Note: the PDK is modified. The flow below ran on IHP SG13G2 with a modified .lib file, in which the cells' delays, pin capacitances and power were randomly rescaled. The results are therefore not those of the original IHP SG13G2. The other PDK files (.lef, .gds, wire RC) are unchanged.

==> src/rtl/rom_seq_pkg.sv <==
// Shared types and constants for the ROM address sequencer.
package rom_seq_pkg;

    localparam int ROM_ADDR_W  = 8;
    localparam int ROM_DATA_W  = 8;
    localparam int ROM_LAT_MAX = 4;

    typedef enum logic [1:0] {
        IDLE  = 2'd0,
        ISSUE = 2'd1,
        DRAIN = 2'd2,
        FIN   = 2'd3
    } seq_state_t;

    typedef struct packed {
        logic                  valid;
        logic [ROM_ADDR_W:0]   index;
    } lat_entry_t;

endpackage

==> src/rtl/rom_addr_sequencer_lat_pipe.sv <==
// Fixed-depth shift register tracking in-flight ROM reads (valid, index).
module rom_lat_pipe
    import rom_seq_pkg::*;
#(
    parameter int DEPTH = 1
) (
    input  logic       clk,
    input  logic       rst_n,
    input  lat_entry_t in_entry,
    output lat_entry_t out_entry,
    output logic       empty
);

    lat_entry_t stage_q [DEPTH];
    lat_entry_t stage_d [DEPTH];

    // Next-stage values: new entry at the head, everything else moves one step.
    always_comb begin
        stage_d[0] = in_entry;
        for (int i = 1; i < DEPTH; i++) begin
            stage_d[i] = stage_q[i-1];
        end
    end

    // Pipe storage; reset drops every in-flight read.
    always_ff @(posedge clk or negedge rst_n) begin
        if (!rst_n) begin
            for (int i = 0; i < DEPTH; i++) begin
                stage_q[i] <= '0;
            end
        end else begin
            for (int i = 0; i < DEPTH; i++) begin
                stage_q[i] <= stage_d[i];
            end
        end
    end

    // Empty when no stage carries a valid read.
    always_comb begin
        empty = 1'b1;
        for (int i = 0; i < DEPTH; i++) begin
            if (stage_q[i].valid) begin
                empty = 1'b0;
            end else begin
                empty = empty;
            end
        end
    end

    assign out_entry = stage_q[DEPTH-1];

endmodule

==> src/rtl/rom_addr_sequencer.sv <==
// Walks base/stride/count over the ROM address space, one address per clock,
// and returns each read word with its sequence index after ROM_LAT cycles.
module rom_addr_sequencer
    import rom_seq_pkg::*;
#(
    parameter int ADDR_W  = ROM_ADDR_W,
    parameter int DATA_W  = ROM_DATA_W,
    parameter int ROM_LAT = 1
) (
    input  logic              clk,
    input  logic              reset_n,
    input  logic              start,
    input  logic [ADDR_W-1:0] base_addr,
    input  logic [ADDR_W-1:0] stride,
    input  logic [ADDR_W:0]   count,
    output logic [ADDR_W-1:0] address,
    input  logic [DATA_W-1:0] rom_data,
    output logic              busy,
    output logic              done,
    output logic              data_valid,
    output logic [DATA_W-1:0] data_out,
    output logic [ADDR_W:0]   data_index
);

    // Out-of-range latencies are clamped so the pipe is always 1..ROM_LAT_MAX deep.
    localparam int PIPE_DEPTH = (ROM_LAT < 1) ? 1 :
                                (ROM_LAT > ROM_LAT_MAX) ? ROM_LAT_MAX : ROM_LAT;
    localparam logic [ADDR_W:0] CNT_ONE = {{ADDR_W{1'b0}}, 1'b1};

    seq_state_t        state_q, state_d;
    logic [ADDR_W-1:0] address_q, address_d;
    logic [ADDR_W-1:0] stride_q, stride_d;
    logic [ADDR_W:0]   count_q, count_d;
    logic [ADDR_W:0]   issue_cnt_q, issue_cnt_d;
    logic              busy_q, busy_d;
    logic              done_q, done_d;
    logic              data_valid_q, data_valid_d;
    logic [DATA_W-1:0] data_out_q, data_out_d;
    logic [ADDR_W:0]   data_index_q, data_index_d;

    lat_entry_t pipe_in_s;
    lat_entry_t pipe_out_s;
    logic       pipe_empty_s;

    assign pipe_in_s.valid = (state_q == ISSUE);
    assign pipe_in_s.index = (ROM_ADDR_W+1)'(issue_cnt_q);

    rom_lat_pipe #(.DEPTH(PIPE_DEPTH)) u_lat_pipe (
        .clk       (clk),
        .rst_n     (reset_n),
        .in_entry  (pipe_in_s),
        .out_entry (pipe_out_s),
        .empty     (pipe_empty_s)
    );

    // Next-state, address/issue counters and output-stage values.
    always_comb begin
        state_d     = state_q;
        address_d   = address_q;
        stride_d    = stride_q;
        count_d     = count_q;
        issue_cnt_d = issue_cnt_q;
        case (state_q)
            IDLE: begin
                if (start && (count != '0)) begin
                    state_d     = ISSUE;
                    address_d   = base_addr;
                    stride_d    = stride;
                    count_d     = count;
                    issue_cnt_d = '0;
                end else if (start) begin
                    state_d = FIN;
                end else begin
                    state_d = IDLE;
                end
            end
            ISSUE: begin
                // The final address is held through DRAIN and IDLE.
                if (issue_cnt_q == (count_q - CNT_ONE)) begin
                    state_d = DRAIN;
                end else begin
                    address_d   = address_q + stride_q;
                    issue_cnt_d = issue_cnt_q + CNT_ONE;
                end
            end
            DRAIN: begin
                if (pipe_empty_s) begin
                    state_d = FIN;
                end else begin
                    state_d = DRAIN;
                end
            end
            FIN: begin
                state_d = IDLE;
            end
            default: begin
                state_d = IDLE;
            end
        endcase

        busy_d       = (state_d != IDLE);
        done_d       = (state_d == FIN);
        data_valid_d = pipe_out_s.valid;
        if (pipe_out_s.valid) begin
            data_out_d   = rom_data;
            data_index_d = (ADDR_W+1)'(pipe_out_s.index);
        end else begin
            data_out_d   = '0;
            data_index_d = '0;
        end
    end

    // FSM, counters and registered outputs.
    always_ff @(posedge clk or negedge reset_n) begin
        if (!reset_n) begin
            state_q      <= IDLE;
            address_q    <= '0;
            stride_q     <= '0;
            count_q      <= '0;
            issue_cnt_q  <= '0;
            busy_q       <= 1'b0;
            done_q       <= 1'b0;
            data_valid_q <= 1'b0;
            data_out_q   <= '0;
            data_index_q <= '0;
        end else begin
            state_q      <= state_d;
            address_q    <= address_d;
            stride_q     <= stride_d;
            count_q      <= count_d;
            issue_cnt_q  <= issue_cnt_d;
            busy_q       <= busy_d;
            done_q       <= done_d;
            data_valid_q <= data_valid_d;
            data_out_q   <= data_out_d;
            data_index_q <= data_index_d;
        end
    end

    assign address    = address_q;
    assign busy       = busy_q;
    assign done       = done_q;
    assign data_valid = data_valid_q;
    assign data_out   = data_out_q;
    assign data_index = data_index_q;

endmodule

==> config.mk <==
export PLATFORM = ihp-sg13g2
export DESIGN_NAME = rom_addr_sequencer
export DESIGN_NICKNAME = d
export VERILOG_FILES = /design/src/rtl/rom_seq_pkg.sv /design/src/rtl/rom_addr_sequencer_lat_pipe.sv /design/src/rtl/rom_addr_sequencer.sv
export SDC_FILE = /design/constraint.sdc
export NUM_CORES = 1
export LEC_CHECK = 0
export BUFFER_PORTS_ARGS = -buffer_cell sg13g2_buf_1
export CORE_MARGIN = 17
export CORE_UTILIZATION = 35
export CTS_CLUSTER_SIZE = 6
export DETAILED_ROUTE_END_ITERATION = 7
export GPL_ROUTABILITY_DRIVEN = 0
export LIB_FILES = /design/modified/sg13g2_stdcell_typ_1p20V_25C.lib
export PLACE_DENSITY_LB_ADDON = 0.05
export SKIP_CTS_REPAIR_TIMING = 1
export SLEW_MARGIN = 40
export SYNTH_ARGS = -nofsm -noshare
export SYNTH_HDL_FRONTEND = slang
export SYNTH_HIERARCHICAL = 1
export SYNTH_SLANG_ARGS = --single-unit
==> constraint.sdc <==
create_clock -name clk -period 3.3 [get_ports clk]
set_clock_uncertainty 0.2 [all_clocks]
set_input_delay 0.33 -clock clk [delete_from_list [all_inputs] [get_ports clk]]
set_output_delay 0.33 -clock clk [all_outputs]
set_load 0.01 [all_outputs]
==> ihp-sg13g2_excerpts/config.mk <==
# From ihp-sg13g2/config.mk (excerpt)
# The design's config.mk overrides what is set with ?=.
export DONT_USE_CELLS += \
sg13g2_lgcp_1 \
sg13g2_sighold \
sg13g2_slgcp_1 \
sg13g2_dfrbp_2
export IO_PLACER_V ?= Metal2
export IO_PLACER_H ?= Metal3
export CORE_MARGIN ?= 17.5
export PLACE_DENSITY ?= 0.65
export MIN_ROUTING_LAYER    ?= Metal2
export MAX_ROUTING_LAYER    ?= Metal5
==> ihp-sg13g2_excerpts/tech.lef <==
# From ihp-sg13g2/lef/sg13g2_tech.lef (excerpt)
LAYER Metal2
  TYPE ROUTING ;
  DIRECTION VERTICAL ;
  PITCH 0.48 ;
  WIDTH 0.20 ;
END Metal2
LAYER Metal3
  TYPE ROUTING ;
  DIRECTION HORIZONTAL ;
  PITCH 0.42 ;
  WIDTH 0.20 ;
END Metal3
LAYER Metal4
  TYPE ROUTING ;
  DIRECTION VERTICAL ;
  PITCH 0.48 ;
  WIDTH 0.20 ;
END Metal4
LAYER Metal5
  TYPE ROUTING ;
  DIRECTION HORIZONTAL ;
  PITCH 0.42 ;
  WIDTH 0.20 ;
END Metal5
# From ihp-sg13g2/lef/sg13g2_stdcell.lef (excerpt)
SITE CoreSite
  CLASS CORE ;
  SIZE 0.48 BY 3.78 ;
END CoreSite
==> ihp-sg13g2_excerpts/setRC.tcl <==
# From ihp-sg13g2/setRC.tcl (excerpt)
# kohm/um and pF/um, for estimates until the routed wires are extracted.
set_layer_rc -layer Metal2 -resistance 2.53519E-03 -capacitance 1.69121E-04
set_layer_rc -layer Metal3 -resistance 1.54329E-03 -capacitance 1.82832E-04
set_layer_rc -layer Metal4 -resistance 6.31424E-04 -capacitance 1.66454E-04
set_layer_rc -layer Metal5 -resistance 6.84051E-04 -capacitance 8.57431E-05
set_wire_rc -signal -resistance 2.07259E-03 -capacitance 1.73072E-04
set_wire_rc -clock -resistance 2.48603E-03 -capacitance 1.44812E-04
==> ihp-sg13g2_excerpts/modified/cells.lib <==
/* modified .lib: these are not the original PDK's values */
/* An excerpt, not the whole library; the values are the modified ones that the flow read. Cells:
   for some kinds of gate, the type with the most total area after synthesis (run 1). It also covers
   part of the worst setup path after layout (run 1). Some of that path's arcs have their delay
   table, with only the index points near the path's slews and loads. Further tables are examples,
   with their first few index points only. Other cells, attributes and tables are omitted. */
/* /design/modified/sg13g2_stdcell_typ_1p20V_25C.lib (modified) */
library (sg13g2_stdcell_typ_1p20V_25C) {
  delay_model : table_lookup;
  capacitive_load_unit (1,pf);
  leakage_power_unit : "1pW";
  time_unit : "1ns";
  voltage_unit : "1V";
  nom_voltage : 1.2;
  power_lut_template (POWER_7x7ds1) {
    variable_1 : input_transition_time;
    variable_2 : total_output_net_capacitance;
  }
  lu_table_template (TIMING_DELAY_7x7ds1) {
    variable_1 : input_net_transition;
    variable_2 : total_output_net_capacitance;
  }
  power_lut_template (passive_POWER_7x1ds1) {
    variable_1 : input_transition_time;
  }
  cell (sg13g2_a21oi_1) {
    area : 9.072;
    cell_leakage_power : 191.177;
    pin (Y) {
      direction : "output";
      function : "!((A1*A2)+B1)";
      timing () {
        related_pin : "A1";
        timing_sense : negative_unate;
        timing_type : combinational;
        cell_rise (TIMING_DELAY_7x7ds1) {
          index_1 ("0.0186, 0.0966, 0.174");
          index_2 ("0.001, 0.0234");
          values ( \
            "0.0544158, 0.207295", \
            "0.0842714, 0.244948", \
            "0.100614, 0.276604" \
          );
        }
      }
    }
    pin (A1) {
      direction : "input";
      capacitance : 0.00274267;
      rise_capacitance : 0.00271719;
      fall_capacitance : 0.00276815;
    }
    pin (A2) {
      direction : "input";
      capacitance : 0.00277504;
      rise_capacitance : 0.0028172;
      fall_capacitance : 0.00273288;
    }
    pin (B1) {
      direction : "input";
      capacitance : 0.00261924;
      rise_capacitance : 0.00268341;
      fall_capacitance : 0.00255509;
    }
  }
  cell (sg13g2_and2_1) {
    area : 9.072;
    cell_leakage_power : 141.738;
    pin (X) {
      direction : "output";
      function : "(A*B)";
      timing () {
        related_pin : "A";
        timing_sense : positive_unate;
        timing_type : combinational;
        cell_rise (TIMING_DELAY_7x7ds1) {
          index_1 ("0.0186, 0.0966, 0.174");
          index_2 ("0.001, 0.0234, 0.039");
          values ( \
            "0.0841978, 0.171554, 0.227057", \
            "0.125079, 0.213671, 0.269077", \
            "0.151906, 0.241548, 0.297241" \
          );
        }
      }
    }
    pin (A) {
      direction : "input";
      capacitance : 0.0029748;
      rise_capacitance : 0.00297691;
      fall_capacitance : 0.00297267;
    }
    pin (B) {
      direction : "input";
      capacitance : 0.00296726;
      rise_capacitance : 0.00302971;
      fall_capacitance : 0.00290481;
    }
  }
  cell (sg13g2_buf_1) {
    area : 7.2576;
    cell_leakage_power : 100.388;
    pin (X) {
      direction : "output";
      function : "A";
    }
    pin (A) {
      direction : "input";
      capacitance : 0.00242183;
      rise_capacitance : 0.00245322;
      fall_capacitance : 0.00239043;
    }
  }
  cell (sg13g2_dfrbpq_1) {
    area : 48.9888;
    cell_leakage_power : 954.665;
    pin (Q) {
      direction : "output";
      function : "IQ";
      timing () {
        related_pin : "CLK";
        timing_sense : non_unate;
        timing_type : rising_edge;
        cell_rise (TIMING_DELAY_7x7ds1) {
          index_1 ("0.0186, 0.0966");
          index_2 ("0.001, 0.0234");
          values ( \
            "0.182885, 0.259221", \
            "0.226843, 0.303851" \
          );
        }
      }
    }
    pin (CLK) {
      direction : "input";
      capacitance : 0.00235423;
      rise_capacitance : 0.00252395;
      fall_capacitance : 0.00215622;
      internal_power () {
        rise_power (passive_POWER_7x1ds1) {
          index_1 ("0.0186, 0.0966");
          values ( \
            "0.0204366, 0.0197219" \
          );
        }
      }
    }
    pin (D) {
      direction : "input";
      capacitance : 0.00120668;
      rise_capacitance : 0.0011981;
      fall_capacitance : 0.00121526;
    }
    pin (RESET_B) {
      direction : "input";
      capacitance : 0.00432366;
      rise_capacitance : 0.0043321;
      fall_capacitance : 0.00431662;
    }
    ff (IQ,IQN) {
      clear : "RESET_B'";
      clocked_on : "CLK";
      next_state : "D";
    }
  }
  cell (sg13g2_dlygate4sd3_1) {
    area : 16.3296;
    pin (X) {
      direction : "output";
      function : "A";
      timing () {
        related_pin : "A";
        timing_sense : positive_unate;
        timing_type : combinational;
        cell_fall (TIMING_DELAY_7x7ds1) {
          index_1 ("0.0186, 0.0966");
          index_2 ("0.001, 0.0234");
          values ( \
            "0.46302, 0.563797", \
            "0.518677, 0.619423" \
          );
        }
      }
    }
    pin (A) {
      direction : "input";
      capacitance : 0.00160687;
      rise_capacitance : 0.00158698;
      fall_capacitance : 0.00162677;
    }
  }
  cell (sg13g2_inv_1) {
    area : 5.4432;
    cell_leakage_power : 84.4243;
    pin (Y) {
      direction : "output";
      function : "!(A)";
      timing () {
        related_pin : "A";
        timing_sense : negative_unate;
        timing_type : combinational;
        cell_rise (TIMING_DELAY_7x7ds1) {
          index_1 ("0.0186, 0.0966");
          index_2 ("0.001, 0.0234");
          values ( \
            "0.0228268, 0.0942356", \
            "0.0442151, 0.141391" \
          );
        }
      }
    }
    pin (A) {
      direction : "input";
      capacitance : 0.00240866;
      rise_capacitance : 0.00245213;
      fall_capacitance : 0.0023652;
    }
  }
  cell (sg13g2_mux2_1) {
    area : 18.144;
    cell_leakage_power : 468.044;
    pin (X) {
      direction : "output";
      function : "(!S*A0)+(S*A1)";
      internal_power () {
        related_pin : "S";
        rise_power (POWER_7x7ds1) {
          index_1 ("0.0186, 0.0966");
          index_2 ("0.001, 0.0234, 0.039");
          values ( \
            "0.0172459, 0.017969, 0.0180213", \
            "0.0170723, 0.0177588, 0.0178697" \
          );
        }
      }
    }
    pin (A0) {
      direction : "input";
      capacitance : 0.00261372;
      rise_capacitance : 0.00265363;
      fall_capacitance : 0.0025738;
    }
    pin (A1) {
      direction : "input";
      capacitance : 0.00271153;
      rise_capacitance : 0.00275129;
      fall_capacitance : 0.00267178;
    }
    pin (S) {
      direction : "input";
      capacitance : 0.00474729;
      rise_capacitance : 0.00479079;
      fall_capacitance : 0.00470379;
    }
  }
  cell (sg13g2_mux2_2) {
    area : 19.9584;
    pin (X) {
      direction : "output";
      function : "(!S*A0)+(S*A1)";
      timing () {
        related_pin : "A1";
        timing_sense : positive_unate;
        timing_type : combinational;
        cell_fall (TIMING_DELAY_7x7ds1) {
          index_1 ("0.0966, 0.174");
          index_2 ("0.001, 0.0468");
          values ( \
            "0.183366, 0.291778", \
            "0.217181, 0.328067" \
          );
        }
      }
    }
    pin (A0) {
      direction : "input";
      capacitance : 0.00260576;
      rise_capacitance : 0.00264286;
      fall_capacitance : 0.00256864;
    }
    pin (A1) {
      direction : "input";
      capacitance : 0.00270275;
      rise_capacitance : 0.00273999;
      fall_capacitance : 0.00266552;
    }
    pin (S) {
      direction : "input";
      capacitance : 0.00473965;
      rise_capacitance : 0.00478328;
      fall_capacitance : 0.004696;
    }
  }
  cell (sg13g2_nand2_1) {
    area : 7.2576;
    cell_leakage_power : 151.117;
    pin (Y) {
      direction : "output";
      function : "!(A*B)";
      timing () {
        related_pin : "B";
        timing_sense : negative_unate;
        timing_type : combinational;
        cell_fall (TIMING_DELAY_7x7ds1) {
          index_1 ("0.0966, 0.174");
          index_2 ("0.001, 0.0234");
          values ( \
            "0.085363, 0.236036", \
            "0.105779, 0.280793" \
          );
        }
      }
    }
    pin (A) {
      direction : "input";
      capacitance : 0.00242418;
      rise_capacitance : 0.00245922;
      fall_capacitance : 0.00238914;
    }
    pin (B) {
      direction : "input";
      capacitance : 0.00250162;
      rise_capacitance : 0.00260067;
      fall_capacitance : 0.00240257;
    }
  }
  cell (sg13g2_nor2_1) {
    area : 7.2576;
    cell_leakage_power : 95.362;
    pin (Y) {
      direction : "output";
      function : "!(A+B)";
    }
    pin (A) {
      direction : "input";
      capacitance : 0.00282783;
      rise_capacitance : 0.00280133;
      fall_capacitance : 0.00285434;
    }
    pin (B) {
      direction : "input";
      capacitance : 0.00271473;
      rise_capacitance : 0.00278328;
      fall_capacitance : 0.00264617;
    }
  }
  cell (sg13g2_nor4_1) {
    area : 10.8864;
    pin (Y) {
      direction : "output";
      function : "!(A+B+C+D)";
      timing () {
        related_pin : "D";
        timing_sense : negative_unate;
        timing_type : combinational;
        cell_fall (TIMING_DELAY_7x7ds1) {
          index_1 ("0.174, 0.3294, 0.6408");
          index_2 ("0.001, 0.0234");
          values ( \
            "0.0647452, 0.158773", \
            "0.0816772, 0.211649", \
            "0.102217, 0.288298" \
          );
        }
      }
    }
    pin (A) {
      direction : "input";
      capacitance : 0.00277768;
      rise_capacitance : 0.00274573;
      fall_capacitance : 0.00280961;
    }
    pin (B) {
      direction : "input";
      capacitance : 0.00279279;
      rise_capacitance : 0.0027843;
      fall_capacitance : 0.00280127;
    }
    pin (C) {
      direction : "input";
      capacitance : 0.00276427;
      rise_capacitance : 0.00277714;
      fall_capacitance : 0.00275139;
    }
    pin (D) {
      direction : "input";
      capacitance : 0.00263431;
      rise_capacitance : 0.00271975;
      fall_capacitance : 0.00254888;
    }
  }
  cell (sg13g2_o21ai_1) {
    area : 9.072;
    cell_leakage_power : 121.574;
    pin (Y) {
      direction : "output";
      function : "!((A1+A2)*B1)";
      timing () {
        related_pin : "A2";
        timing_sense : negative_unate;
        timing_type : combinational;
        cell_rise (TIMING_DELAY_7x7ds1) {
          index_1 ("0.0186, 0.0966");
          index_2 ("0.001, 0.0234");
          values ( \
            "0.0637473, 0.235837", \
            "0.0958082, 0.274671" \
          );
        }
      }
      internal_power () {
        related_pin : "B1";
        rise_power (POWER_7x7ds1) {
          index_1 ("0.0186, 0.0966, 0.174");
          index_2 ("0.001, 0.0234, 0.039");
          values ( \
            "0.00312431, 0.00407176, 0.00405769", \
            "0.00284137, 0.00363633, 0.00370822", \
            "0.00311492, 0.00336946, 0.00362101" \
          );
        }
      }
    }
    pin (A1) {
      direction : "input";
      capacitance : 0.00401214;
      rise_capacitance : 0.00412237;
      fall_capacitance : 0.00390191;
    }
    pin (A2) {
      direction : "input";
      capacitance : 0.00397531;
      rise_capacitance : 0.00419777;
      fall_capacitance : 0.00375286;
    }
    pin (B1) {
      direction : "input";
      capacitance : 0.00381946;
      rise_capacitance : 0.00392655;
      fall_capacitance : 0.00371237;
    }
  }
  cell (sg13g2_or2_1) {
    area : 9.072;
    cell_leakage_power : 144.768;
    pin (X) {
      direction : "output";
      function : "(A+B)";
      timing () {
        related_pin : "A";
        timing_sense : positive_unate;
        timing_type : combinational;
        cell_rise (TIMING_DELAY_7x7ds1) {
          index_1 ("0.0186, 0.0966");
          index_2 ("0.001, 0.0234");
          values ( \
            "0.062567, 0.135799", \
            "0.103819, 0.177631" \
          );
        }
      }
    }
    pin (A) {
      direction : "input";
      capacitance : 0.00204906;
      rise_capacitance : 0.00204122;
      fall_capacitance : 0.0020569;
    }
    pin (B) {
      direction : "input";
      capacitance : 0.00190661;
      rise_capacitance : 0.00194964;
      fall_capacitance : 0.00186357;
    }
  }
  cell (sg13g2_xor2_1) {
    area : 14.5152;
    cell_leakage_power : 170.032;
    pin (X) {
      direction : "output";
      function : "(A^B)";
      timing () {
        related_pin : "A";
        timing_sense : non_unate;
        timing_type : combinational;
        cell_rise (TIMING_DELAY_7x7ds1) {
          index_1 ("0.0186, 0.0966, 0.174");
          index_2 ("0.001, 0.0234, 0.039");
          values ( \
            "0.0869148, 0.282187, 0.415929", \
            "0.129263, 0.331175, 0.465352", \
            "0.155178, 0.372412, 0.507713" \
          );
        }
      }
    }
    pin (A) {
      direction : "input";
      capacitance : 0.00482603;
      rise_capacitance : 0.00488347;
      fall_capacitance : 0.00476858;
    }
    pin (B) {
      direction : "input";
      capacitance : 0.00431391;
      rise_capacitance : 0.00438209;
      fall_capacitance : 0.00424574;
    }
  }
}
Results with the modified .lib:
### Word-level counts from Yosys, hierarchy flattened

Index checks and enable logic that the tools add are counted.

* word-level logic and storage cells: 42
* register bits after elaboration: 66
* output and inout port bits: 28

* add/subtract/negate cells: 3
* reduce and logical (&&, ||, !) cells: 7
* eq/ne operators: 7
* muxes and demuxes: 13

Operators with widths (number)
* 2-to-1 mux 9 bit: 3
* 2-to-1 mux 8 bit: 3
* case mux 9 bit (2 select lines): 1
* case mux 8 bit (2 select lines): 1
* adder 9 x 1 -> 9 bit (second input constant): 1
* equality test 9 bit: 1
* nonzero test 9 bit: 1
* subtractor 9 x 1 -> 9 bit (second input constant): 1
* adder 8 bit: 1
* case mux 2 bit (4 select lines): 1
* equality test 2 bit (second input constant): 3
* 2-to-1 mux 2 bit: 3
* inequality test 2 bit (second input constant): 2
* nonzero test 2 bit: 2
* AND reduction 3 bit: 1
* equality test 2 x 1 -> 1 bit (second input constant): 1
* logical NOT 2 bit: 1
* AND reduction 2 bit: 1
* logical AND 1 bit: 1
* 2-to-1 mux 1 bit: 1

### Logic depth before layout (Yosys ltp)

Gate-level depths: netlist (run 1).

* word-level depth: 5
* depth in mapped cells: 9
* depth with buffers taken out: 7

### Cells and area by module

Netlist (run 1), hierarchy kept.

Modules (own cells, without submodules)
* rom_addr_sequencer: times used 1, cells each 306, sequential area each 2743.4 um^2, area each 5363.0 um^2
* rom_lat_pipe: times used 1, cells each 11, sequential area each 489.9 um^2, area each 497.1 um^2

### Worst setup path after synthesis (run 1)

No wires, ideal clock.

* path type: reg-to-reg
* start: register issue_cnt_q[8]
* end: register address_q[0] (netlist: address[0])
* cell stages (with the launch flop): 9
* data arrival time: 1.661 ns
* setup slack: 1.289 ns
* period minus slack after synthesis: 2.011 ns
* cells stage by stage: dfrbpq_1 -> xor2_1 -> mux2_1 -> nand4_1 -> a221oi_1 -> a21o_1 -> buf_8 -> mux2_2 -> o21ai_1

* longest elaborated chain between the ends: 3

Ends and longest elaborated chain
* start: declaration: RTL line rom_addr_sequencer.sv:34 `logic [ADDR_W:0] issue_cnt_q, issue_cnt_d;`
* start signal: assignment: RTL line rom_addr_sequencer.sv:131 `issue_cnt_q <= issue_cnt_d;`
* equality test 9 bit: RTL line rom_addr_sequencer.sv:79 `if (issue_cnt_q == (count_q - CNT_ONE)) begin`
* inequality test 2 bit (no source line)
* AND reduction 3 bit (no source line)
* end signal: assignment: RTL line rom_addr_sequencer.sv:128 `address_q <= address_d;`
* end: declaration: RTL line rom_addr_sequencer.sv:31 `logic [ADDR_W-1:0] address_q, address_d;`

No other way between the ends.
A chain may end at the register's enable or synchronous reset.

### Worst setup path in the final report (run 1)

* start: input port count[2]
* end: register address_q[0] (netlist: address[0])

* longest elaborated chain between the ends: 4

Ends and longest elaborated chain
* start: declaration: RTL line rom_addr_sequencer.sv:15 `input logic [ADDR_W:0] count,`
* nonzero test 9 bit: RTL line rom_addr_sequencer.sv:65 `if (start && (count != '0)) begin`
* logical AND 1 bit: RTL line rom_addr_sequencer.sv:65
* inequality test 2 bit (no source line)
* AND reduction 3 bit (no source line)

No other way between the ends.

### The excerpt's cells in the synthesized netlist (run 1)

Cells by type
* dfrbpq_1: number 66, total area 3233.3 um^2
* mux2_1: number 20, total area 362.9 um^2
* o21ai_1: number 25, total area 226.8 um^2
* and2_1: number 23, total area 208.7 um^2
* a21oi_1: number 21, total area 190.5 um^2
* nor2_1: number 18, total area 130.6 um^2
* nand2_1: number 16, total area 116.1 um^2
* inv_1: number 20, total area 108.9 um^2
* nor4_1: number 7, total area 76.2 um^2
* xor2_1: number 5, total area 72.6 um^2
* buf_1: number 7, total area 50.8 um^2
* or2_1: number 3, total area 27.2 um^2
* mux2_2: number 1, total area 20.0 um^2
* types not in the excerpt (22): number 85, total area 1035.6 um^2
* all cells: number 317, total area 5860.1 um^2

### Cell delays on the worst setup path of the routed design (run 1)

Extracted parasitics: loads include the wires, and delays are computed at the effective capacitance, not at the whole load.

* path type: input-to-reg
* arrival at the input port: 0.3300 ns

Arcs
* dlygate4sd3_1: pins A -> X, transitions fall -> fall, wire delay to the input 0.0000 ns, input slew 0.0001 ns, output load 0.0052 pF, arc delay 0.4689 ns
* buf_1: pins A -> X, transitions fall -> fall, wire delay to the input 0.0001 ns, input slew 0.0556 ns, output load 0.0216 pF, arc delay 0.1541 ns
* nor4_1: pins A -> Y, transitions fall -> rise, wire delay to the input 0.0006 ns, input slew 0.0972 ns, output load 0.0036 pF, arc delay 0.1727 ns
* nand2_1: pins B -> Y, transitions rise -> fall, wire delay to the input 0.0000 ns, input slew 0.1250 ns, output load 0.0114 pF, arc delay 0.1666 ns
* nor4_1: pins D -> Y, transitions fall -> rise, wire delay to the input 0.0004 ns, input slew 0.1207 ns, output load 0.0129 pF, arc delay 0.2465 ns
* nor4_1: pins D -> Y, transitions rise -> fall, wire delay to the input 0.0001 ns, input slew 0.2699 ns, output load 0.0206 pF, arc delay 0.1766 ns
* buf_1: pins A -> X, transitions fall -> fall, wire delay to the input 0.0004 ns, input slew 0.1327 ns, output load 0.0277 pF, arc delay 0.2084 ns
* buf_1: pins A -> X, transitions fall -> fall, wire delay to the input 0.0005 ns, input slew 0.1193 ns, output load 0.0235 pF, arc delay 0.1916 ns
* buf_1: pins A -> X, transitions fall -> fall, wire delay to the input 0.0002 ns, input slew 0.1027 ns, output load 0.0296 pF, arc delay 0.2032 ns
* mux2_2: pins A1 -> X, transitions fall -> fall, wire delay to the input 0.0004 ns, input slew 0.1262 ns, output load 0.0051 pF, arc delay 0.2060 ns
* o21ai_1: pins A2 -> Y, transitions fall -> rise, wire delay to the input 0.0000 ns, input slew 0.0509 ns, output load 0.0030 pF, arc delay 0.0926 ns

* data arrival time: 2.6199 ns
* data required time: 3.4082 ns
* setup slack: 0.7884 ns

Results with the modified .lib:
==> implementation parameters, run 1 <==
Parameter                              Value

Die
  Number of placement rows    33
  Area of the die    26700 um^2
  Number of tap instances    0
  Placeable core area    16100 um^2
  Height of the die    163 um
  Width of the die    163 um
  Starting Density    36.4%
  Top-level I/O count    64

Finish
  Relative area change from synthesis to final layout    26.3%
  End-of-flow core utilization    46.0%
  Antenna Diode Count    0
  Combined area of the multi-input logic cells    2340 um^2
  Total number of nets in the final design    485
  Number of fill cells in the layout    968
  FF+latch area    3230 um^2
  Fraction of layout cells with a size suffix above 1    5.42%

Global routing
  First-pass GRT wire length    17300 um
  Initial antenna violation count    0
  Via count of the first global-routing pass    2592
  All-Layer GR Usage    5.79%
  Pin count of the biggest net entering global routing    17
  Grt ovf    0

Critical path
  CP Data Required Time    3410 ps
  Endpoint of the lowest-slack register-to-register path    address[7]
  Cell with the most instances on the worst path    sg13g2_buf_1
  Capture point of the worst path    address[0]
  Origin of the worst setup path    count[2]
  Critical path launch point type    input pin
  Slowest stage cell, crit path    sg13g2_dlygate4sd3_1
  Cell-by-cell trace of the critical path    dlygate4sd3_1 > buf_1 > nor4_1 > nand2_1 > nor4_1 > nor4_1 > buf_1 > buf_1 > buf_1 > mux2_2 > o21ai_1
  CP max stage delay    470 ps
  Launching point of the worst reg2reg path    count_q[1]
  Arrival time at the worst endpoint    2620 ps
  Class of the most critical setup path    in2reg
  Crit end category    flop
  Setup slack of the worst register-to-register path    870 ps
  Largest fanout on the critical path    6
  Register-to-Register Path Depth    8

Yosys
  Yosys warning count    4
  Biggest area contributors in the synthesized netlist    sg13g2_dfrbpq_1 (55%), sg13g2_mux2_1 (6.2%), sg13g2_o21ai_1 (3.9%), sg13g2_and2_1 (3.6%), sg13g2_a21oi_1 (3.3%)
  Area of the mapped netlist    5860 um^2
  Ys flop type    sg13g2_dfrbpq_1
  Most numerous cell types in the synthesized netlist    sg13g2_dfrbpq_1 (66), sg13g2_o21ai_1 (25), sg13g2_and2_1 (23)
  Post-synth top area share    55.2%
  Gate Count Post-Synth    317
  Distinct cell type count after synthesis    35
  Nets in the synthesized netlist    353
  Average cell area after synthesis    18.5 um^2
  Library cell occupying the most area in the post-synthesis netlist    sg13g2_dfrbpq_1
  Most instantiated library cell after synthesis    sg13g2_dfrbpq_1
  Share of the yosys chip area belonging to registers    55.2%
  Seq cells post-synth    66

Worst hold path
  Hold Crit Class    in2reg
  Hold Path Origin    count[3]

STA
  Time the final worst path needs with I/O delays and setup    2510 ps
  Max-slew violation count    0
  Number of failing hold endpoints at the final stage    0
  Fraction of the cycle the final worst path needs    76.1%
  Worst setup margin    788 ps
  RSZ-0062 raised after global routing    false
  Maximum clock frequency    0.398 GHz
  Remaining max-slew budget at the tightest pin    84.3%
  Pins over their fanout limit    1
  Slew of the pin with the lowest slew margin    393 ps
  Setup violations, final    0
  Fin Setup TNS    0 ps

Route
  Sum of routed wire segments on Metal2    6130 um
  Routed Metal3 length    4710 um
  Antenna viol nets, final    0
  Average wire per cell in the routed design    23.8 um
  Aggregate routed wire length    11000 um
  Via density per instance    5.63
  First-pass detailed-route iteration total    4
  Detailed-route DRC error count    0
  Vias after detailed routing    2595
  Metal4 routed WL    157 um
  Iteration-0 DRC Markers    139

Clock network
  H-tree Lvls    4
  Clock transition at the registers of the reported paths    50 ps
  Max clock buf depth    2
  Root buf cell    sg13g2_buf_4
  CTS tree    built
  Number of buffers created by CTS    17
  Clock sink count    66
  Clock insertion delay at the later pin of the skew report    460 ps

Power and ir drop
  Power Dens Cells    673 nW/um^2
  Leakage power figure    938 nW
  VDD IR-drop max    0.00365 V

Place
  Post-Place Setup Slack    740 ps
  Final HPWL DP    8340 um
  Quantity of I/O buffers inserted on ports    63

Run
  Max-capacitance violation count    0

Status
  Outcome    finished, violations left
  Failing checks    fanout limit
through the flow:
| stage | hold WS (ps) | cell area, um^2 | std cells | power, mW |
|---|---|---|---|---|
| 3_5_place_dp | 78.3 | 6370 | 397 | 4.12 |
| 2_1_floorplan | 43.9 | 5860 | 317 | 3.87 |
| 6_report | 30.9 | 7400 | 461 | 4.98 |
| 5_1_grt | 14.0 | 7400 | 461 | 5.21 |
| 3_3_place_gp | 66.9 | 6370 | 397 | 4.11 |
| 4_1_cts | -165 | 6860 | 428 | 4.99 |
logic make-up after synthesis:
family / Yosys count / share of synthesized area [%]
AO/OA/AOI/OAI: 72 / 12.7
XOR/XNOR: 8 / 1.98
flip-flops: 66 / 55.2
buffers and inverters: 34 / 4.98
multiplexers: 21 / 6.53
AND/OR/NAND/NOR: 116 / 18.6
layout make-up:
cell class / count / share of cell area, %
multi-input cells: 217 / 31.6
repair buffers: 126 / 16.5
clock buffers: 31 / 6.67
inverters: 21 / 1.57
flip-flops and latches: 66 / 43.7
layout by cell type, fill, tap and decap left out:
cell                    n
sg13g2_a21oi_1         21
sg13g2_nor4_1           7
sg13g2_xnor2_1          3
sg13g2_buf_4            2
sg13g2_nand2b_1         5
sg13g2_nor2_1          18
sg13g2_a21oi_2          1
sg13g2_dlygate4sd3_1   33
sg13g2_inv_1           20
sg13g2_buf_2            1
sg13g2_dfrbpq_1        66
sg13g2_and2_1          23
sg13g2_nand2_1         16
sg13g2_or4_1            1
sg13g2_a221oi_1         9
sg13g2_and4_1           2
sg13g2_o21ai_1         25
sg13g2_nand3_1         10
sg13g2_nor3_2           1
sg13g2_nor3_1           4
sg13g2_inv_2            1
sg13g2_buf_8           16
sg13g2_nor4_2           1
sg13g2_xor2_1           5
sg13g2_nor2b_1         10
sg13g2_or3_1            2
sg13g2_a22oi_1         10
sg13g2_nand4_1          4
sg13g2_or2_1            3
sg13g2_nand3b_1         8
sg13g2_mux2_2           1
sg13g2_buf_1          105
sg13g2_or3_2            1
sg13g2_mux2_1          20
sg13g2_a21o_1           6
critical path, delay by kind of cell:
kind / cells / cell delay [ps]
AND/OR/NAND/NOR: 4 / 770
AO/OA/AOI/OAI: 1 / 90
multiplexers: 1 / 210
buffers and inverters: 5 / 1220
how the worst min path moves through the flow:
stage,slack (ps),cells past startpoint,end
floorplan,40,0,data_valid
detailed placement,80,0,u_lat_pipe/out_entry[8]
CTS,-160,2,data_out[6]
global route,10,2,count_q[3]
global placement,70,0,u_lat_pipe/out_entry[8]
finish,30,2,count_q[3]
metal layers:
layer   share of wire (%)  vias to the layer above  global-route usage [%]
Metal1                  -                     1454                       -
Metal4                1.4                        0                       0
Metal5                  0                        -                       0
Metal3                 43                       18                    9.09
Metal2                 56                     1123                    14.7
registers in the layout, indices dropped and copies added (netlist names), 2 cells and up:
register              count
issue_cnt_q               9
data_out                  8
u_lat_pipe/out_entry     10
data_index                9
address                   8
count_q                   9
state_q                   2
stride_q                  8
report_power, final:
part | internal, mW | total (mW) | switching (mW)
sequential | 2.74 | 2.90 | 0.153
clock | 0.643 | 0.871 | 0.227
combinational | 0.728 | 1.22 | 0.490
(Power assumes the default switching activity.)
==> run 2: changes to the inputs <==
- clock period: 3.3 -> 2.2 ns (I/O delays scaled with it)
Results with the modified .lib:
==> implementation parameters, run 2 (same netlist as run 1, synthesis figures left out) <==
Parameter                              Value

Place
  Quantity of I/O buffers inserted on ports    63 (unchanged)
  Final HPWL DP    8660 um (+3.8%)
  Dpl cell area    6550 um^2 (+2.8%)

Critical path
  CP Data Required Time    2310 ps (-1100 ps)
  Critical path launch point type    flop
  Class of the most critical setup path    reg2reg
  Arrival time at the worst endpoint    2240 ps (-380 ps)
  Crit end category    flop
  Largest fanout on the critical path    8 (+2)

STA
  Max-slew violation count    0 (unchanged)
  RSZ-0062 raised after global routing    true
  Maximum clock frequency    0.468 GHz
  Time the final worst path needs with I/O delays and setup    2140 ps
  Slew of the pin with the lowest slew margin    421 ps (+28.7 ps)
  Pins over their fanout limit    1 (unchanged)
  Fraction of the cycle the final worst path needs    97.1%
  Number of failing hold endpoints at the final stage    0 (unchanged)
  Fin Setup TNS    0 ps (unchanged)
  Setup violations, final    0 (unchanged)
  Remaining max-slew budget at the tightest pin    83.2% (-1.1 points)

Route
  Metal4 routed WL    219 um (+39%)
  Vias after detailed routing    2772 (+6.8%)
  Antenna viol nets, final    0 (unchanged)
  Sum of routed wire segments on Metal2    6340 um (+3.4%)
  Routed Metal3 length    5020 um (+6.7%)
  Detailed-route DRC error count    0 (unchanged)
  First-pass detailed-route iteration total    4 (unchanged)
  Aggregate routed wire length    11600 um (+5.4%)
  Iteration-0 DRC Markers    146 (+5.0%)
  Average wire per cell in the routed design    23.9 um (+0.36%)
  Via density per instance    5.73 (+1.7%)

Global routing
  Via count of the first global-routing pass    2773 (+7.0%)
  Grt ovf    0 (unchanged)
  First-pass GRT wire length    18000 um (+4.1%)
  Initial antenna violation count    0 (unchanged)
  All-Layer GR Usage    6.02% (+0.22 points)
  Pin count of the biggest net entering global routing    17 (unchanged)

Clock network
  Clock sink count    66 (unchanged)
  Root buf cell    sg13g2_buf_4
  H-tree Lvls    4 (unchanged)
  CTS tree    built
  Clock insertion delay at the later pin of the skew report    450 ps (about the same)
  Number of buffers created by CTS    17 (unchanged)
  Max clock buf depth    2 (unchanged)
  Clock transition at the registers of the reported paths    50 ps (about the same)

Die
  Number of placement rows    33 (unchanged)
  Width of the die    163 um (unchanged)
  Number of tap instances    0 (unchanged)
  Placeable core area    16100 um^2 (unchanged)
  Height of the die    163 um (unchanged)
  Top-level I/O count    64 (unchanged)
  Starting Density    36.4% (unchanged)
  Area of the die    26700 um^2 (unchanged)

Power and ir drop
  VDD IR-drop max    0.0166 V (+350%)
  Power Dens Cells    1000 nW/um^2 (+49%)
  Leakage power figure    909 nW (-3.0%)

Status
  Failing checks    fanout limit
  Outcome    finished, violations left

Finish
  Leading cell type in the layout, fill and taps excluded    sg13g2_buf_1
  Commonest non-fill, non-tap cells in the layout    sg13g2_buf_1 (114), sg13g2_dfrbpq_1 (63), sg13g2_dlygate4sd3_1 (34)
  Total number of nets in the final design    508 (+4.7%)
  Relative area change from synthesis to final layout    31.6%
  Flip-flop count of the largest register after layout    10 (unchanged)
  Final non-filler cell area    7710 um^2 (+4.2%)
  Antenna Diode Count    0 (unchanged)
  Fraction of layout cells with a size suffix above 1    9.09% (+3.7 points)

Worst hold path
  Hold Crit Class    in2async

Run
  Max-capacitance violation count    0 (unchanged)
[run 2: per-stage QoR]
step	instances	total power [mW]	worst slack [ps]	hold slack, ps	utilization, %
CTS	444	7.62	9.02	-269	43.7
floorplan	317	5.81	189	43.9	-
detailed placement	413	6.31	44.1	80.7	40.7
global route	484	8.06	-45.2	52.0	47.9
finish	484	7.74	63.5	20.1	47.9
global placement	413	6.31	80.4	68.0	40.7
[run 2: path summary, 6_finish.rpt]
| path | to | startpoint | depth (start not counted) | slack (ps) |
|---|---|---|---|---|
| worst max register to register | address[3] | count_q[8] | 9 | 60 |
| worst min register to register | u_lat_pipe/out_entry[7] | issue_cnt_q[7] | 0 | 90 |
| worst min-delay path | count_q[3] | reset_n | 1 | 20 |
| max in group asynchronous | issue_cnt_q[4] | reset_n | 3 | 1220 |
| worst max-delay path | address[3] | count_q[8] | 9 | 60 |
| min in group clk | u_lat_pipe/out_entry[7] | issue_cnt_q[7] | 0 | 90 |
[run 2: metal layers]
metal	vias to the layer above	track usage (%)	part of all wire (%)
Metal1	1498	-	-
Metal5	-	0	0
Metal4	0	0	1.9
Metal3	49	9.57	43
Metal2	1225	15.1	55
[run 2: final cells by class]
class | count | area [um^2]
fill | 952 | 8400
sequential | 66 | 3240
multi-input combinational | 217 | 2350
timing repair buffer | 149 | 1510
clock buffer | 31 | 494
inverter | 21 | 116
[run 2: power breakdown]
part	switching [mW]	internal, mW
Sequential	0.210	4.12
Clock	0.351	0.965
Combinational	0.809	1.28
Total	1.37	6.37
[run 2: worst max-delay path: stages (launching register included)]
cell	delay, ps
sg13g2_dfrbpq_2	230
sg13g2_xor2_1	210
sg13g2_mux2_1	180
sg13g2_nand4_1	200
sg13g2_a221oi_1	260
sg13g2_buf_2	170
sg13g2_a21oi_2	130
sg13g2_buf_8	160
sg13g2_mux2_1	160
sg13g2_o21ai_1	90
==> run 3: changes to the inputs <==
- SYNTH_HIERARCHICAL: 1 -> default
Results with the modified .lib:
==> implementation parameters, run 3 <==
Parameter                              Value

Status
  Outcome    finished, violations left
  Failing checks    hold timing, fanout limit

Critical path
  Largest fanout on the critical path    7 (-1)
  Cell family with the largest share of critical-path delay    compound AO/OA/AOI/OAI gates
  Arrival time at the worst endpoint    2110 ps (-130 ps)
  Cell-by-cell trace of the critical path    xor2_1 > mux2_1 > a22oi_1 > nor3_2 > a21oi_2 > nand2b_1 > buf_2 > a21oi_1 > a21oi_1
  Launching point of the worst reg2reg path    count_q[2]
  Cell with the most instances on the worst path    sg13g2_a21oi_1
  CP max stage delay    270 ps (about the same)
  Slowest stage cell, crit path    sg13g2_dfrbpq_1
  Crit end category    flop
  Origin of the worst setup path    count_q[2]
  Combined buffer and inverter count along the critical path    1 (-1)
  Setup slack of the worst register-to-register path    190 ps (+130 ps)
  Class of the most critical setup path    reg2reg
  Critical path launch point type    flop
  CP Data Required Time    2300 ps (about the same)
  Register-to-Register Path Depth    9 (unchanged)
  Endpoint of the lowest-slack register-to-register path    address[4]

Die
  Area of the die    25700 um^2 (-3.9%)
  Top-level I/O count    64 (unchanged)
  Height of the die    160 um (-1.9%)
  Number of tap instances    0 (unchanged)
  Number of placement rows    32 (-3.0%)
  Starting Density    36.7% (+0.27 points)
  Width of the die    160 um (-1.9%)
  Placeable core area    15200 um^2 (-5.6%)

Finish
  Number of fill cells in the layout    904 (-5.0%)
  Relative area change from synthesis to final layout    29.6%
  Leading cell type in the layout, fill and taps excluded    sg13g2_buf_1
  Flip-flop count of the largest register after layout    10 (unchanged)
  Post-Layout Cell Count    443 (-8.5%)
  Total number of nets in the final design    467 (-8.1%)
  Fraction of layout cells with a size suffix above 1    7.00% (-2.1 points)
  Commonest non-fill, non-tap cells in the layout    sg13g2_buf_1 (98), sg13g2_dfrbpq_1 (66), sg13g2_dlygate4sd3_1 (34)
  Antenna Diode Count    0 (unchanged)
  Combined area of the multi-input logic cells    2130 um^2 (-9.3%)
  FF+latch area    3230 um^2 (-0.17%)

Route
  Detailed-route DRC error count    0 (unchanged)
  Iteration-0 DRC Markers    82 (-44%)
  Vias after detailed routing    2444 (-12%)
  Aggregate routed wire length    9830 um (-15%)
  First-pass detailed-route iteration total    4 (unchanged)
  Average wire per cell in the routed design    22.2 um (-7.3%)
  Antenna viol nets, final    0 (unchanged)
  Via density per instance    5.52 (-3.7%)

Yosys
  Area of the mapped netlist    5580 um^2 (-4.9%)
  Share of the synthesized netlist area taken by xor and xnor gates    2.86% (+0.88 points)
  Simple-gate share of the synthesized area    18.6% (+0.038 points)
  Library cell occupying the most area in the post-synthesis netlist    sg13g2_dfrbpq_1
  Most numerous cell types in the synthesized netlist    sg13g2_dfrbpq_1 (66), sg13g2_o21ai_1 (26), sg13g2_and2_1 (22)
  Post-synth top area share    58.0% (+2.8 points)
  Most instantiated library cell after synthesis    sg13g2_dfrbpq_1
  Post-synthesis compound-gate area fraction    10.6% (-2.1 points)
  Ys flop type    sg13g2_dfrbpq_1
  Yosys warning count    1 (-3)
  Average cell area after synthesis    18.9 um^2 (+2.2%)
  Distinct cell type count after synthesis    30 (-14%)
  Combinational family with the most area after synthesis    simple AND/OR/NAND/NOR gates
  Seq cells post-synth    66 (unchanged)
  Biggest area contributors in the synthesized netlist    sg13g2_dfrbpq_1 (58%), sg13g2_mux2_1 (6.2%), sg13g2_o21ai_1 (4.2%), sg13g2_and2_1 (3.6%), sg13g2_nor2_1 (2.7%)
  Nets in the synthesized netlist    331 (-6.2%)
  Gate Count Post-Synth    295 (-6.9%)
  Mux cell area share after synthesis    6.18% (-0.35 points)
  Share of the yosys chip area belonging to registers    58.0% (+2.8 points)

Place
  Post-Place Setup Slack    74.4 ps (+30.2 ps)
  Final HPWL DP    7570 um (-13%)
  Placed Cells    378 (-8.5%)
  Quantity of I/O buffers inserted on ports    63 (unchanged)

STA
  Remaining max-slew budget at the tightest pin    86.5% (+3.4 points)
  Setup violations, final    0 (unchanged)
  Time the final worst path needs with I/O delays and setup    2010 ps (-126 ps)
  Fraction of the cycle the final worst path needs    91.4% (-5.7 points)
  Slew of the pin with the lowest slew margin    337 ps (-84.1 ps)
  RSZ-0062 raised after global routing    false
  Pins over their fanout limit    1 (unchanged)
  Maximum clock frequency    0.497 GHz (+6.3%)
  Number of failing hold endpoints at the final stage    5 (+5)
  Worst setup margin    190 ps (+126 ps)
  Max-slew violation count    0 (unchanged)
  Fin Setup TNS    0 ps (unchanged)
  Worst-case hold slack    -7.03 ps (-27.1 ps)

Clock network
  Clock insertion delay at the later pin of the skew report    450 ps (about the same)
  Root buf cell    sg13g2_buf_4
  Number of buffers created by CTS    17 (unchanged)
  Clock transition at the registers of the reported paths    50 ps (about the same)
  Clock sink count    66 (unchanged)
  H-tree Lvls    4 (unchanged)
  CTS tree    built
  Max clock buf depth    2 (unchanged)

Power and ir drop
  Power Total    7.37 mW (-4.7%)
  Leakage power figure    864 nW (-5.0%)
  Power Dens Cells    1020 nW/um^2 (+1.7%)
  VDD IR-drop max    0.0227 V (+37%)

Run
  Max-capacitance violation count    0 (unchanged)

Global routing
  All-Layer GR Usage    5.43% (-0.59 points)
  Via count of the first global-routing pass    2464 (-11%)
  Initial antenna violation count    0 (unchanged)
  First-pass GRT wire length    15600 um (-13%)
  Grt ovf    0 (unchanged)
  Pin count of the biggest net entering global routing    17 (unchanged)

Worst hold path
  Hold Crit Class    in2async
-- run 3: cell type report --
class                      instances  area share [%]
clock buffer                      31            6.83
multi-input combinational        204            29.5
timing repair buffer             128            17.9
inverter                          14            1.05
sequential                        66            44.7
-- run 3: cells by family (layout without fill, tap and decap cells) --
| family | count (synthesis) | count (layout) |
|---|---|---|
| muxes | 19 | 19 |
| DFF | 66 | 66 |
| and+or+nand+nor | 115 | 115 |
| buffers and inverters | 25 | 173 |
| AOI/OAI and AO/OA | 59 | 59 |
| xor gates and xnor gates | 11 | 11 |
-- run 3: per-layer routing --
layer | part of all wire (%) | routed length (um) | vias up | track usage, %
Metal5 | 0.18 | 18 | - | 0
Metal1 | - | - | 1359 | -
Metal4 | 0.89 | 87 | 2 | 0
Metal3 | 48 | 4700 | 19 | 9.33
Metal2 | 51 | 5020 | 1064 | 12.8
-- run 3: worst register-to-register path: stages (launching register included) --
cell             delay [ps]
sg13g2_dfrbpq_1         270
sg13g2_xor2_1           230
sg13g2_mux2_1           240
sg13g2_a22oi_1          130
sg13g2_nor3_2            80
sg13g2_a21oi_2          130
sg13g2_nand2b_1         200
sg13g2_buf_2            200
sg13g2_a21oi_1          100
sg13g2_a21oi_1           90
-- run 3: worst max-delay path by stage --
stage | endpoint | slack [ps] | cells after the start
global placement | address[4] | 130 | 9
finish | address[4] | 190 | 9
CTS | address[4] | 100 | 9
detailed placement | address[4] | 70 | 9
global route | address[4] | 10 | 9
floorplan | address[3] | 400 | 10
-- run 3: stage by stage --
step | hold slack (ps) | util [%] | instance area (um^2)
global route | 1.67 | 47.5 | 7230
floorplan | 24.7 | - | 5580
detailed placement | 79.0 | 40.6 | 6170
global placement | 81.4 | 40.6 | 6170
CTS | -267 | 43.8 | 6670
finish | -7.03 | 47.5 | 7230
-- run 3: where the power goes --
group	internal, mW	switching [mW]
clock	0.963	0.327
sequential	4.10	0.225
combinational	1.08	0.676
